File: config.mk
export PLATFORM = asap7
export DESIGN_NAME = mem_copy_engine
export DESIGN_NICKNAME = d
export VERILOG_FILES = /design/src/rtl/mem_copy_engine.sv
export SDC_FILE = /design/constraint.sdc
export NUM_CORES = 1
export LEC_CHECK = 0
export ABC_AREA = 1
export BUFFER_PORTS_ARGS = -buffer_cell BUFx2_ASAP7_75t_R
export CORE_MARGIN = 3
export CORE_UTILIZATION = 51
export CORNER = TC
export DETAILED_ROUTE_END_ITERATION = 6
export PLACE_DENSITY = 0.84
export SLEW_MARGIN = 20
export SYNTH_ARGS = -nofsm -noshare
export SYNTH_HDL_FRONTEND = slang
export SYNTH_SLANG_ARGS = --single-unit
File: constraint.sdc
# times in ps, capacitances in fF
create_clock -name clk -period 410 [get_ports clk]
set_input_delay 20.5 -clock clk [delete_from_list [all_inputs] [get_ports clk]]
set_output_delay 20.5 -clock clk [all_outputs]
set_load 0.5 [all_outputs]
File: src/rtl/mem_copy_engine.sv
// mem_copy_engine: AXI-light initiator that copies a block of 32-bit words
// from src to dst, or fills dst with a constant pattern. One job at a time,
// exactly one AXI transaction outstanding, never a read and a write together.
module mem_copy_engine #(
  parameter int          COUNT_WIDTH = 16,
  parameter logic [31:0] ADDR_STEP   = 32'd4
) (
  input  logic                   clk,
  input  logic                   res_n,
  // AXI-light master
  output logic [31:0]            m_axi_awaddr,
  output logic                   m_axi_awvalid,
  input  logic                   m_axi_awready,
  output logic [31:0]            m_axi_wdata,
  output logic [3:0]             m_axi_wstrb,
  output logic                   m_axi_wvalid,
  input  logic                   m_axi_wready,
  input  logic                   m_axi_bvalid,
  output logic                   m_axi_bready,
  output logic [31:0]            m_axi_araddr,
  output logic                   m_axi_arvalid,
  input  logic                   m_axi_arready,
  input  logic [31:0]            m_axi_rdata,
  input  logic                   m_axi_rvalid,
  output logic                   m_axi_rready,
  // command interface
  input  logic                   start,
  input  logic                   fill_mode,
  input  logic [31:0]            src_addr,
  input  logic [31:0]            dst_addr,
  input  logic [COUNT_WIDTH-1:0] word_count,
  input  logic [31:0]            fill_pattern,
  output logic                   busy,
  output logic                   done,
  output logic [COUNT_WIDTH-1:0] words_done
);

  typedef enum logic [2:0] {
    IDLE, RD_ADDR, RD_DATA, WR_ISSUE, WR_RESP, FINISH
  } state_t;

  typedef struct packed {
    logic                   fill;
    logic [31:0]            src;
    logic [31:0]            dst;
    logic [COUNT_WIDTH-1:0] cnt;
  } job_t;

  state_t                 state, state_nx;
  job_t                   job;
  logic [31:0]            data;      // word in flight: read data or fill pattern
  logic                   aw_done;   // AW accepted during current WR_ISSUE
  logic                   w_done;    // W accepted during current WR_ISSUE
  logic                   aw_ok, w_ok, last;
  logic [COUNT_WIDTH-1:0] wd_inc;

  assign wd_inc = words_done + {{(COUNT_WIDTH-1){1'b0}}, 1'b1};
  assign last   = (wd_inc == job.cnt);
  // AW and W may complete in either order; a channel counts as finished
  // once its flag is set or its ready is seen this cycle
  assign aw_ok  = aw_done | m_axi_awready;
  assign w_ok   = w_done  | m_axi_wready;

  // state register
  always_ff @(posedge clk or negedge res_n) begin
    if (!res_n) state <= IDLE;
    else        state <= state_nx;
  end

  // next state and AXI/status outputs; all outputs decode from state so an
  // asynchronous reset drives them to idle values without a clock edge
  always_comb begin
    state_nx      = state;
    m_axi_araddr  = '0;
    m_axi_arvalid = 1'b0;
    m_axi_rready  = 1'b0;
    m_axi_awaddr  = '0;
    m_axi_awvalid = 1'b0;
    m_axi_wdata   = '0;
    m_axi_wstrb   = '0;
    m_axi_wvalid  = 1'b0;
    m_axi_bready  = 1'b0;
    busy          = 1'b0;
    done          = 1'b0;
    case (state)
      IDLE: begin
        if (start) begin
          if (word_count == '0) state_nx = FINISH;
          else if (fill_mode)   state_nx = WR_ISSUE;
          else                  state_nx = RD_ADDR;
        end
      end
      RD_ADDR: begin
        busy          = 1'b1;
        m_axi_araddr  = job.src;
        m_axi_arvalid = 1'b1;
        if (m_axi_arready) state_nx = RD_DATA;
      end
      RD_DATA: begin
        busy         = 1'b1;
        m_axi_rready = 1'b1;
        if (m_axi_rvalid) state_nx = WR_ISSUE;
      end
      WR_ISSUE: begin
        busy          = 1'b1;
        m_axi_awaddr  = job.dst;
        m_axi_awvalid = !aw_done;
        m_axi_wdata   = data;
        m_axi_wstrb   = 4'hF;
        m_axi_wvalid  = !w_done;
        if (aw_ok && w_ok) state_nx = WR_RESP;
      end
      WR_RESP: begin
        busy         = 1'b1;
        m_axi_bready = 1'b1;
        if (m_axi_bvalid) begin
          if (last)          state_nx = FINISH;
          else if (job.fill) state_nx = WR_ISSUE;
          else               state_nx = RD_ADDR;
        end
      end
      FINISH: begin
        done     = 1'b1;
        state_nx = IDLE;
      end
      default: state_nx = IDLE;
    endcase
  end

  // job registers: latch on accepted start, advance on each B response
  always_ff @(posedge clk or negedge res_n) begin
    if (!res_n) begin
      job        <= '0;
      data       <= '0;
      words_done <= '0;
    end else begin
      case (state)
        IDLE: if (start) begin
          job.fill   <= fill_mode;
          job.src    <= src_addr;
          job.dst    <= dst_addr;
          job.cnt    <= word_count;
          data       <= fill_pattern;
          words_done <= '0;
        end
        RD_DATA: if (m_axi_rvalid) data <= m_axi_rdata;
        WR_RESP: if (m_axi_bvalid) begin
          words_done <= wd_inc;
          job.src    <= job.src + ADDR_STEP;
          job.dst    <= job.dst + ADDR_STEP;
        end
        default: ;
      endcase
    end
  end

  // per-channel completion flags so each valid drops right after its ready
  always_ff @(posedge clk or negedge res_n) begin
    if (!res_n) begin
      aw_done <= 1'b0;
      w_done  <= 1'b0;
    end else if (state == WR_ISSUE && state_nx == WR_ISSUE) begin
      if (m_axi_awready) aw_done <= 1'b1;
      if (m_axi_wready)  w_done  <= 1'b1;
    end else begin
      aw_done <= 1'b0;
      w_done  <= 1'b0;
    end
  end

endmodule

==> reports/qor.csv, run 1 <==
metric,value,unit
Synth Cell Area,139.2,um2
Max IR drop VDD,6.283,mV
"non-filler cells, final",1967,
"Cell Chain, Critical Path",NOR2x1 > AND3x4 > AND3x4 > AND3x1 > NAND2x2 > NOR2x2 > NAND2x1 > NAND2x1 > AND3x1 > OA21x2,
post-synthesis sequential area ratio,36.50,%
WHS Path Cells,4,
"Max FO, Critical Path",8,
vias in the first global route,12310,
grt M3 use,20.07,%
Die H,22.52,um
"FF+latch count, synth",134,
crit start category,flip-flop,
critical path's slowest cell,DFFASRHQNx1,
initial detailed-routing violation count,334,
Clock Pin Slew Worst Setup and Hold Paths,16,ps
library cells used by synthesis,37,
DR vias/cell,6.636,
initial core utilization,52.16,%
TritonCTS Buffers,17,
I/O pin total,276,
Layout Skew,7.370,ps
CP max stage delay,74,ps
fmax,2681,MHz
end of the worst hold path,job[26]$_DFFE_PN0P_,
worst path arrival time,438,ps
"commonest non-fill, non-tap cell in the layout",BUFx2,
minimum clock period,373.0,ps
Hold Buf Count CTS,328,
most frequent cells in the layout,"BUFx2, NOR2x1, INVx1",
Fin. Hold Viols,0,
Fin Hold WS,3.361,ps
Power per Cell Area,12820,mW/mm2
Num Clock Sinks,134,
antenna cell count,0,
clock tree buffer depth,2,
first-pass GRT wire length,6714,um
Placeable Area,266.8,um2
DR WL/cell,2.254,um
H-tree Lvls,4,
Rows,60,
DIE WIDTH,22.52,um
# setup viols final,0,
share of cells above drive strength 1,44.56,%
Post-CTS Setup Repair Bufs,0,
ys async rst share,100.0,%
drt drc,0,
most used flip-flop cell after synthesis,DFFASRHQNx1,
final WL,4433,um
CP Capture Type,flip-flop,
post-DP HPWL,3089,um
cell family with most CP delay,simple AND/OR/NAND/NOR gates,
Critical R2R Capture,job[39]$_DFFE_PN0P_,
GR Util M4,6.503,%
largest net degree at the start of global routing,73,
Post-Syn Instances,1120,
worst endpoint required time,475,ps
Hold Startpoint,start,
r2r startpoint,job[18]$_DFFE_PN0P_,
RSZ-0062 raised after global routing,no,
Max Cap Violations,0,
status,finished clean,
Min-Delay Path Class,input port to flip-flop,
busiest metal layer after global routing,M2,
pre-CTS setup slack,39.82,ps
CTS tree,done,
Static Leakage,0.1517,uW
Vias,13050,
r2r setup slk,37,ps
fin crit share,90.97,%
setup TNS,0,ps
PortBufs,275,
GR Util All Layers,10.27,%
Rel. slew slack,44.11,%
clock latency at the later pin of the worst-skew pair,86,ps
M2 GRT Util,21.20,%
setup ws final,37.03,ps
drt first pass iters,4,
Max Slew Vio Count,0,
R2R depth,10,
nets@finish,1987,
synth-to-layout area growth,41.23,%
synthesized area per cell,0.1243,um2
dpl cells,1603,
grt total ovfl,0,
WS Path Type,flip-flop to flip-flop,
clk root buf,BUFx4,
Slew @ Worst Pin,178.9,ps
crit path buf inv count,0,
GPL Wtd Cong,0.5549,
Ys Warns,1,
Final ANT Viol Nets,0,
Power Total,2520,uW
Die Footprint,507.1,um2
[cell families (layout without fill, tap and decap cells)]
family	count (synthesis)	count (layout)	synth area share [%]
AO/OA/AOI/OAI	308	308	23.43
other	1	134	0.03143
buffers and inverters	221	815	8.496
AND/OR/NAND/NOR	445	445	30.25
XOR/XNOR	11	11	1.288
flip-flops	134	134	36.50
[sequential cells by signal, summed over array words and instances, names as in the netlist]
register and count:
data 32, aw_done 1, w_done 1, words_done 16, state 3, job 81
[power by group]
part	total, uW	switching (uW)	internal [uW]
logic	1340	672	671
clock network	398	195	203
registers	778	176	602
[layer usage]
layer	wire, um	vias up
M2	1417	6882
M3	2047	1101
M5	161	6
M4	806	135
M6	0	0
M7	0	-
M1	-	4929
[synthesized netlist by cell type (3+ instances only)]
| master | n | area (um2) |
|---|---|---|
| NAND2x1 | 50 | 4.374 |
| AND5x1 | 3 | 0.3499 |
| BUFx2 | 61 | 4.447 |
| NOR2x2 | 6 | 0.8748 |
| AO32x1 | 18 | 2.100 |
| OR3x1 | 23 | 2.012 |
| BUFx3 | 3 | 0.2624 |
| NOR2x1 | 192 | 16.80 |
| AND4x1 | 4 | 0.4082 |
| AND3x1 | 30 | 2.624 |
| AO21x1 | 141 | 12.33 |
| NOR3x1 | 5 | 0.8019 |
| INVx2 | 3 | 0.1750 |
| AND2x2 | 100 | 8.748 |
| AOI21x1 | 59 | 6.882 |
| DFFASRHQNx1 | 134 | 50.80 |
| AND3x4 | 5 | 1.021 |
| NAND3x1 | 14 | 2.245 |
| INVx1 | 152 | 6.648 |
| AOI22x1 | 32 | 4.666 |
| OAI21x1 | 22 | 2.566 |
| AO22x1 | 8 | 1.050 |
| NAND2x2 | 6 | 0.8748 |
| XOR2x2 | 7 | 1.123 |
| OA21x2 | 23 | 2.347 |
[worst max-delay path by stage]
| stage | startpoint | to | slack, ps | cells after the start |
|---|---|---|---|---|
| after floorplan | words_done[2]$_DFFE_PN0P_ | state[1]$_DFF_PN0_ | 72 | 12 |
| after CTS | state[1]$_DFF_PN0_ | m_axi_wdata[17] | 39 | 6 |
| after detailed placement | words_done[1]$_DFFE_PN0P_ | state[1]$_DFF_PN0_ | 40 | 12 |
| after global placement | words_done[1]$_DFFE_PN0P_ | state[1]$_DFF_PN0_ | 46 | 12 |
| after global routing | state[1]$_DFF_PN0_ | m_axi_wdata[17] | 21 | 6 |
| final | job[18]$_DFFE_PN0P_ | job[39]$_DFFE_PN0P_ | 37 | 10 |
[final cells by class]
type                            count  area (um2)
Tap cell                          120       3.499
Tie cell                          134       5.861
Timing Repair Buffer              628       46.86
Inverter                          155       6.838
Sequential cell                   134       50.80
Clock inverter                     14       2.610
Fill cell                        1206       70.25
Multi-Input combinational cell    764       76.53
Clock buffer                       18       3.572
[per-stage QoR]
step           instance area [um2]  util (%)
3_3_place_gp                 166.1     62.25
5_1_grt                      196.6     73.67
2_1_floorplan                145.0         -
3_5_place_dp                 166.1     62.25
4_1_cts                      196.3     73.56
6_report                     196.6     73.67
[tightest hold or removal path: cells and delay by family]
| kind | cells | cell delay [ps] |
|---|---|---|
| AO/OA/AOI/OAI | 2 | 43 |
| buffers and inverters | 2 | 36 |
Note: power is estimated with default switching activity, not from simulation.
==> run 2: changes to the inputs <==
--- a/config.mk
+++ b/config.mk
@@ -7,3 +7,2 @@
 export LEC_CHECK = 0
-export ABC_AREA = 1
 export BUFFER_PORTS_ARGS = -buffer_cell BUFx2_ASAP7_75t_R
@@ -13,3 +12,3 @@
 export DETAILED_ROUTE_END_ITERATION = 6
-export PLACE_DENSITY = 0.84
+export PLACE_DENSITY = 0.85
 export SLEW_MARGIN = 20
==> constraint.sdc (replaced) <==
# times in ps, capacitances in fF
create_clock -name clk -period 410 [get_ports clk]
set_input_delay 41 -clock clk [delete_from_list [all_inputs] [get_ports clk]]
set_output_delay 41 -clock clk [all_outputs]
set_load 0.5 [all_outputs]
==> reports/qor.csv, run 2 <==
metric,value,unit
status,finished clean,
Static Leakage,0.1308,uW
Largest Register,job,
CP Capture Type,flip-flop,
WS Path Type,flip-flop to flip-flop,
"FF+latch count, synth",134,
Min-Delay Path Class,input port to async pin,
worst path arrival time,451,ps
DR WL/cell,2.430,um
vias in the first global route,10780,
initial core utilization,52.25,%
synthesized area per cell,0.1299,um2
ys async rst share,100.0,%
Max Slew Vio Count,0,
library cells used by synthesis,28,
most frequent cells after synthesis,"AO21x1, NOR2x1, DFFASRHQNx1",
"commonest non-fill, non-tap cell in the layout",BUFx2,
antenna cell count,0,
minimum clock period,388.8,ps
GPL Wtd Cong,0.5714,
Placeable Area,241.8,um2
Die Footprint,472.6,um2
GR Util All Layers,9.786,%
dominant cells by area after synthesis,"DFFASRHQNx1, AO21x1, NOR2x1",
drt drc,0,
Final ANT Viol Nets,0,
Max Cap Violations,0,
TritonCTS Buffers,17,
share of cells above drive strength 1,42.30,%
Fin. Hold Viols,0,
fmax,2572,MHz
worst endpoint required time,472,ps
M4 WL post-DR,829,um
synth-to-layout area growth,35.19,%
crit start category,flip-flop,
dpl cells,1478,
post-synthesis sequential area ratio,40.20,%
Rel. slew slack,28.97,%
most frequent cell after synthesis,AO21x1,
first-pass GRT wire length,5994,um
clk root buf,BUFx4,
max FFs per register,81,
"Max FO, Critical Path",5,
grt total ovfl,0,
most frequent cells in the layout,"BUFx2, NOR2x1, AO21x1",
Regs by FF count,"job: 81 flops, data: 32 flops, words_done: 16 flops",
CP max stage delay,61,ps
# setup viols final,0,
CTS tree,done,
post-DP HPWL,2984,um
nets@finish,1679,
clock tree buffer depth,2,
setup TNS,0,ps
Power per Cell Area,13380,mW/mm2
largest net degree at the start of global routing,71,
H-tree Lvls,4,
Ys Warns,1,
clock latency at the later pin of the worst-skew pair,85,ps
DRT M2 WL,1185,um
fin crit share,94.83,%
RSZ-0062 raised after global routing,no,
top cell type's share of synthesized area,40.20,%
"area leader, netlist",DFFASRHQNx1,
I/O pin total,276,
Max IR drop VDD,5.117,mV
DIE WIDTH,21.74,um
"non-filler cells, final",1653,
Synth Cell Area,126.4,um2
PortBufs,275,
Vias,11650,
Die H,21.74,um
Slew @ Worst Pin,227.3,ps
most used flip-flop cell after synthesis,DFFASRHQNx1,
Clock Pin Slew Worst Setup and Hold Paths,18,ps
DR vias/cell,7.050,
Post-Syn Instances,973,
"Cell Chain, Critical Path",OR5x1 > OR4x1 > OR3x1 > OR4x1 > OR3x1 > NOR2x1 > AO32x1 > AO22x1,
final WL,4016,um
critical path's slowest cell,DFFASRHQNx1,
Rows,57,
M3 wire len,1769,um
initial detailed-routing violation count,317,
Layout Skew,7.148,ps
drt first pass iters,6,
Num Clock Sinks,134,
-- run 2: area by class of cell --
class,instances,area [um2]
Tie cell,134,5.861
Fill cell,1106,71.00
Clock inverter,10,0.8602
Tap cell,114,3.324
Inverter,93,4.082
Multi-Input combinational cell,673,66.22
Sequential cell,134,50.80
Timing Repair Buffer,473,35.62
Clock buffer,22,4.068
-- run 2: cell families (layout without fill, tap and decap cells) --
family,count (synthesis),after routing,share of synthesized area (%)
simple gates,343,343,24.24
compound gates,305,305,24.97
buf+inv,165,598,7.384
flops,134,134,40.20
xor+xnor,25,25,3.173
other cells,1,134,0.03461
-- run 2: worst paths after layout --
kind | start | endpoint | slack, ps | cells after the start
worst min register to register | job[80]$_DFFE_PN0P_ | job[80]$_DFFE_PN0P_ | 56 | 1
min in group clk | dst_addr[27] | job[43]$_DFFE_PN0P_ | 5 | 4
max in group asynchronous | res_n | data[22]$_DFFE_PN0P_ | 252 | 4
worst max register to register | job[54]$_DFFE_PN0P_ | job[78]$_DFFE_PN0P_ | 21 | 8
worst max-delay path | job[54]$_DFFE_PN0P_ | job[78]$_DFFE_PN0P_ | 21 | 8
worst min-delay path | res_n | job[65]$_DFFE_PN0P_ | 5 | 3
-- run 2: metrics by stage --
stage          hold WS, ps  worst slack (ps)  power [uW]  utilization, %  instance area (um2)
5_1_grt             0.6146             10.38        2366           70.64                170.8
3_5_place_dp         56.44             26.60        1877           64.26                155.4
6_report             4.988             21.21        2286           70.64                170.8
2_1_floorplan        19.84             5.559        1610               -                132.2
4_1_cts             0.4713             24.90        2277           70.49                170.5
3_3_place_gp         56.14             33.15        1860           64.26                155.4
-- run 2: routing by layer --
metal  share of wire [%]  vias to the layer above  GRT usage [%]
M1                     -                     4314              -
M2                    30                     6075          19.41
M3                    44                     1080          17.84
M4                    21                      172          7.790
M5                   5.8                        6          3.407
M6                     0                        6              0
M7                     0                        -              0
-- run 2: power breakdown --
part | total, uW | internal, uW | switching [uW] | leakage, uW
clock network | 379 | 213 | 167 | 0.00695
registers | 782 | 600 | 182 | 0.0220
logic | 1120 | 575 | 550 | 0.102
total | 2290 | 1390 | 898 | 0.131
-- run 2: repair_timing --
action,4_1_cts,5_1_grt
endpoints found under the hold margin,154,11
endpoints found under the setup margin,71,0
resized for setup,4,0
setup buffers,1,0
hold buffers,137,5
-- run 2: worst max-delay path, delay by kind of cell, from the launching register on --
| family | cells | cell delay, ps |
|---|---|---|
| simple gates | 6 | 257 |
| flops | 1 | 61 |
| compound gates | 2 | 48 |
==> run 3: changes to the inputs <==
- CAP_MARGIN: not set -> 20
- MAX_ROUTING_LAYER: not set -> M5
- REMOVE_ABC_BUFFERS: not set -> 1
==> reports/qor.csv, run 3 (synthesis results as in run 2) <==
metric,value,unit
Rel. slew slack,39.93,%
clk root buf,BUFx4,
WS Path Type,flip-flop to flip-flop,
CTS tree,done,
Max Cap Violations,0,
Clock Pin Slew Worst Setup and Hold Paths,16,ps
GPL Wtd Cong,0.6134,
DR WL/cell,2.397,um
fin crit share,95.36,%
CP max stage delay,63,ps
Vias,11630,
drt first pass iters,4,
RSZ-0062 raised after global routing,no,
clock latency at the later pin of the worst-skew pair,85,ps
M2 GRT Util,19.99,%
"commonest non-fill, non-tap cell in the layout",BUFx2,
Die H,21.74,um
"Design Area, Final",170.9,um2
"Max FO, Critical Path",5,
Num Clock Sinks,134,
final WL,3965,um
grt total ovfl,0,
max FFs per register,81,
first-pass GRT wire length,5900,um
DIE WIDTH,21.74,um
initial detailed-routing violation count,324,
TritonCTS Buffers,17,
I/O pin total,276,
Regs by FF count,"job: 81 flops, data: 32 flops, words_done: 16 flops",
setup ws final,19.01,ps
crit start category,flip-flop,
drt drc,0,
vias in the first global route,10350,
share of cells above drive strength 1,42.34,%
Fin. Hold Viols,0,
status,finished clean,
# setup viols final,0,
pre-CTS setup slack,24.06,ps
initial core utilization,52.25,%
Layout Skew,6.127,ps
antenna cell count,0,
Fillers,1187,
Setup crit start,job[54]$_DFFE_PN0P_,
Post-Place Cell Area,155.0,um2
grt M3 use,18.93,%
Min-Delay Path Class,input port to async pin,
Max Slew Vio Count,0,
minimum clock period,391.0,ps
Final ANT Viol Nets,0,
nets@finish,1680,
Rows,57,
busiest metal layer after global routing,M2,
DR vias/cell,7.034,
worst path arrival time,466,ps
worst endpoint required time,485,ps
utilization after layout,70.67,%
PortBufs,275,
most frequent cells in the layout,"BUFx2, NOR2x1, AO21x1",
largest net degree at the start of global routing,65,
Largest Register,job,
fmax,2558,MHz
CP Capture Type,flip-flop,
GR Util All Layers,12.58,%
Max IR drop VDD,4.738,mV
synth-to-layout area growth,35.25,%
"non-filler cells, final",1654,
crit path buf inv count,0,
Placeable Area,241.8,um2
post-DP HPWL,2914,um
GR Util M4,4.951,%
Power per Cell Area,13300,mW/mm2
"most used cell, CP",OR3x1,
Slew @ Worst Pin,192.2,ps
"Cell Chain, Critical Path",OR5x1 > OR4x1 > OR3x1 > OR4x1 > OR3x1 > OR2x2 > OR3x1 > AO21x1,
critical path's slowest cell,DFFASRHQNx1,
dpl cells,1471,
cell family with most CP delay,simple AND/OR/NAND/NOR gates,
clock tree buffer depth,2,
Die Footprint,472.6,um2
Static Leakage,0.1309,uW
r2r startpoint,job[54]$_DFFE_PN0P_,
H-tree Lvls,4,
-- run 3: changes by cell type in the layout (fill, tap and decap cells not counted) --
cell	delta
BUFx3	-8
BUFx4f	-1
BUFx6f	+4
INVx3	-1
BUFx8	-2
BUFx5	+1
INVx5	+1
BUFx2	+7
-- run 3: worst register-to-register path: stages (launching register included) --
cell         delay (ps)
DFFASRHQNx1          63
OR5x1                55
OR4x1                53
OR3x1                39
OR4x1                51
OR3x1                42
OR2x2                29
OR3x1                29
AO21x1               22
-- run 3: metal layers --
metal | routed length, um | vias to the layer above | share of wire, %
M1 | - | 4316 | -
M7 | 0 | - | 0
M6 | 0 | 0 | 0
M2 | 1275 | 6107 | 32
M3 | 1854 | 1038 | 47
M4 | 605 | 173 | 15
M5 | 230 | 0 | 5.8
-- run 3: where the power goes --
group          leakage (uW)  switching [uW]  internal [uW]
clock               0.00666             167            202
combinational         0.102             548            574
sequential           0.0220             181            600
-- run 3: area by class of cell --
class	instances	area [um2]	area share, %
flip-flops and latches	134	50.80	29.72
tie cells	134	5.861	3.429
inverters	93	4.082	2.389
multi-input cells	673	66.22	38.75
clock inverters	10	0.8894	0.5204
repair buffers	474	35.87	20.99
clock buffers	22	3.864	2.261
well taps	114	3.324	1.945
-- run 3: metrics by stage --
step                      total power, uW  setup TNS [ps]  hold WS (ps)
final                                2273               0         7.500
after global routing                 2356               0         5.880
after CTS                            2266               0       0.05494
after detailed placement             1875               0         57.62
after global placement               1858               0         56.57
after floorplan                      1584          -30895         19.84
-- run 3: what timing repair did --
action                                  4_1_cts  5_1_grt
endpoints found under the hold margin       177        3
hold buffers                                144        3
resized for setup                             6        3
setup buffers                                 0        4
endpoints found under the setup margin       60       99
-- run 3: final timing paths --
check / to / slack (ps) / cells past startpoint
max: job[79]$_DFFE_PN0P_ / 19 / 8
min: job[37]$_DFFE_PN0P_ / 7 / 3
max reg2reg: job[79]$_DFFE_PN0P_ / 19 / 8
min reg2reg: job[80]$_DFFE_PN0P_ / 57 / 1
max in group asynchronous: words_done[13]$_DFFE_PN0P_ / 268 / 4
min in group clk: words_done[4]$_DFFE_PN0P_ / 9 / 3
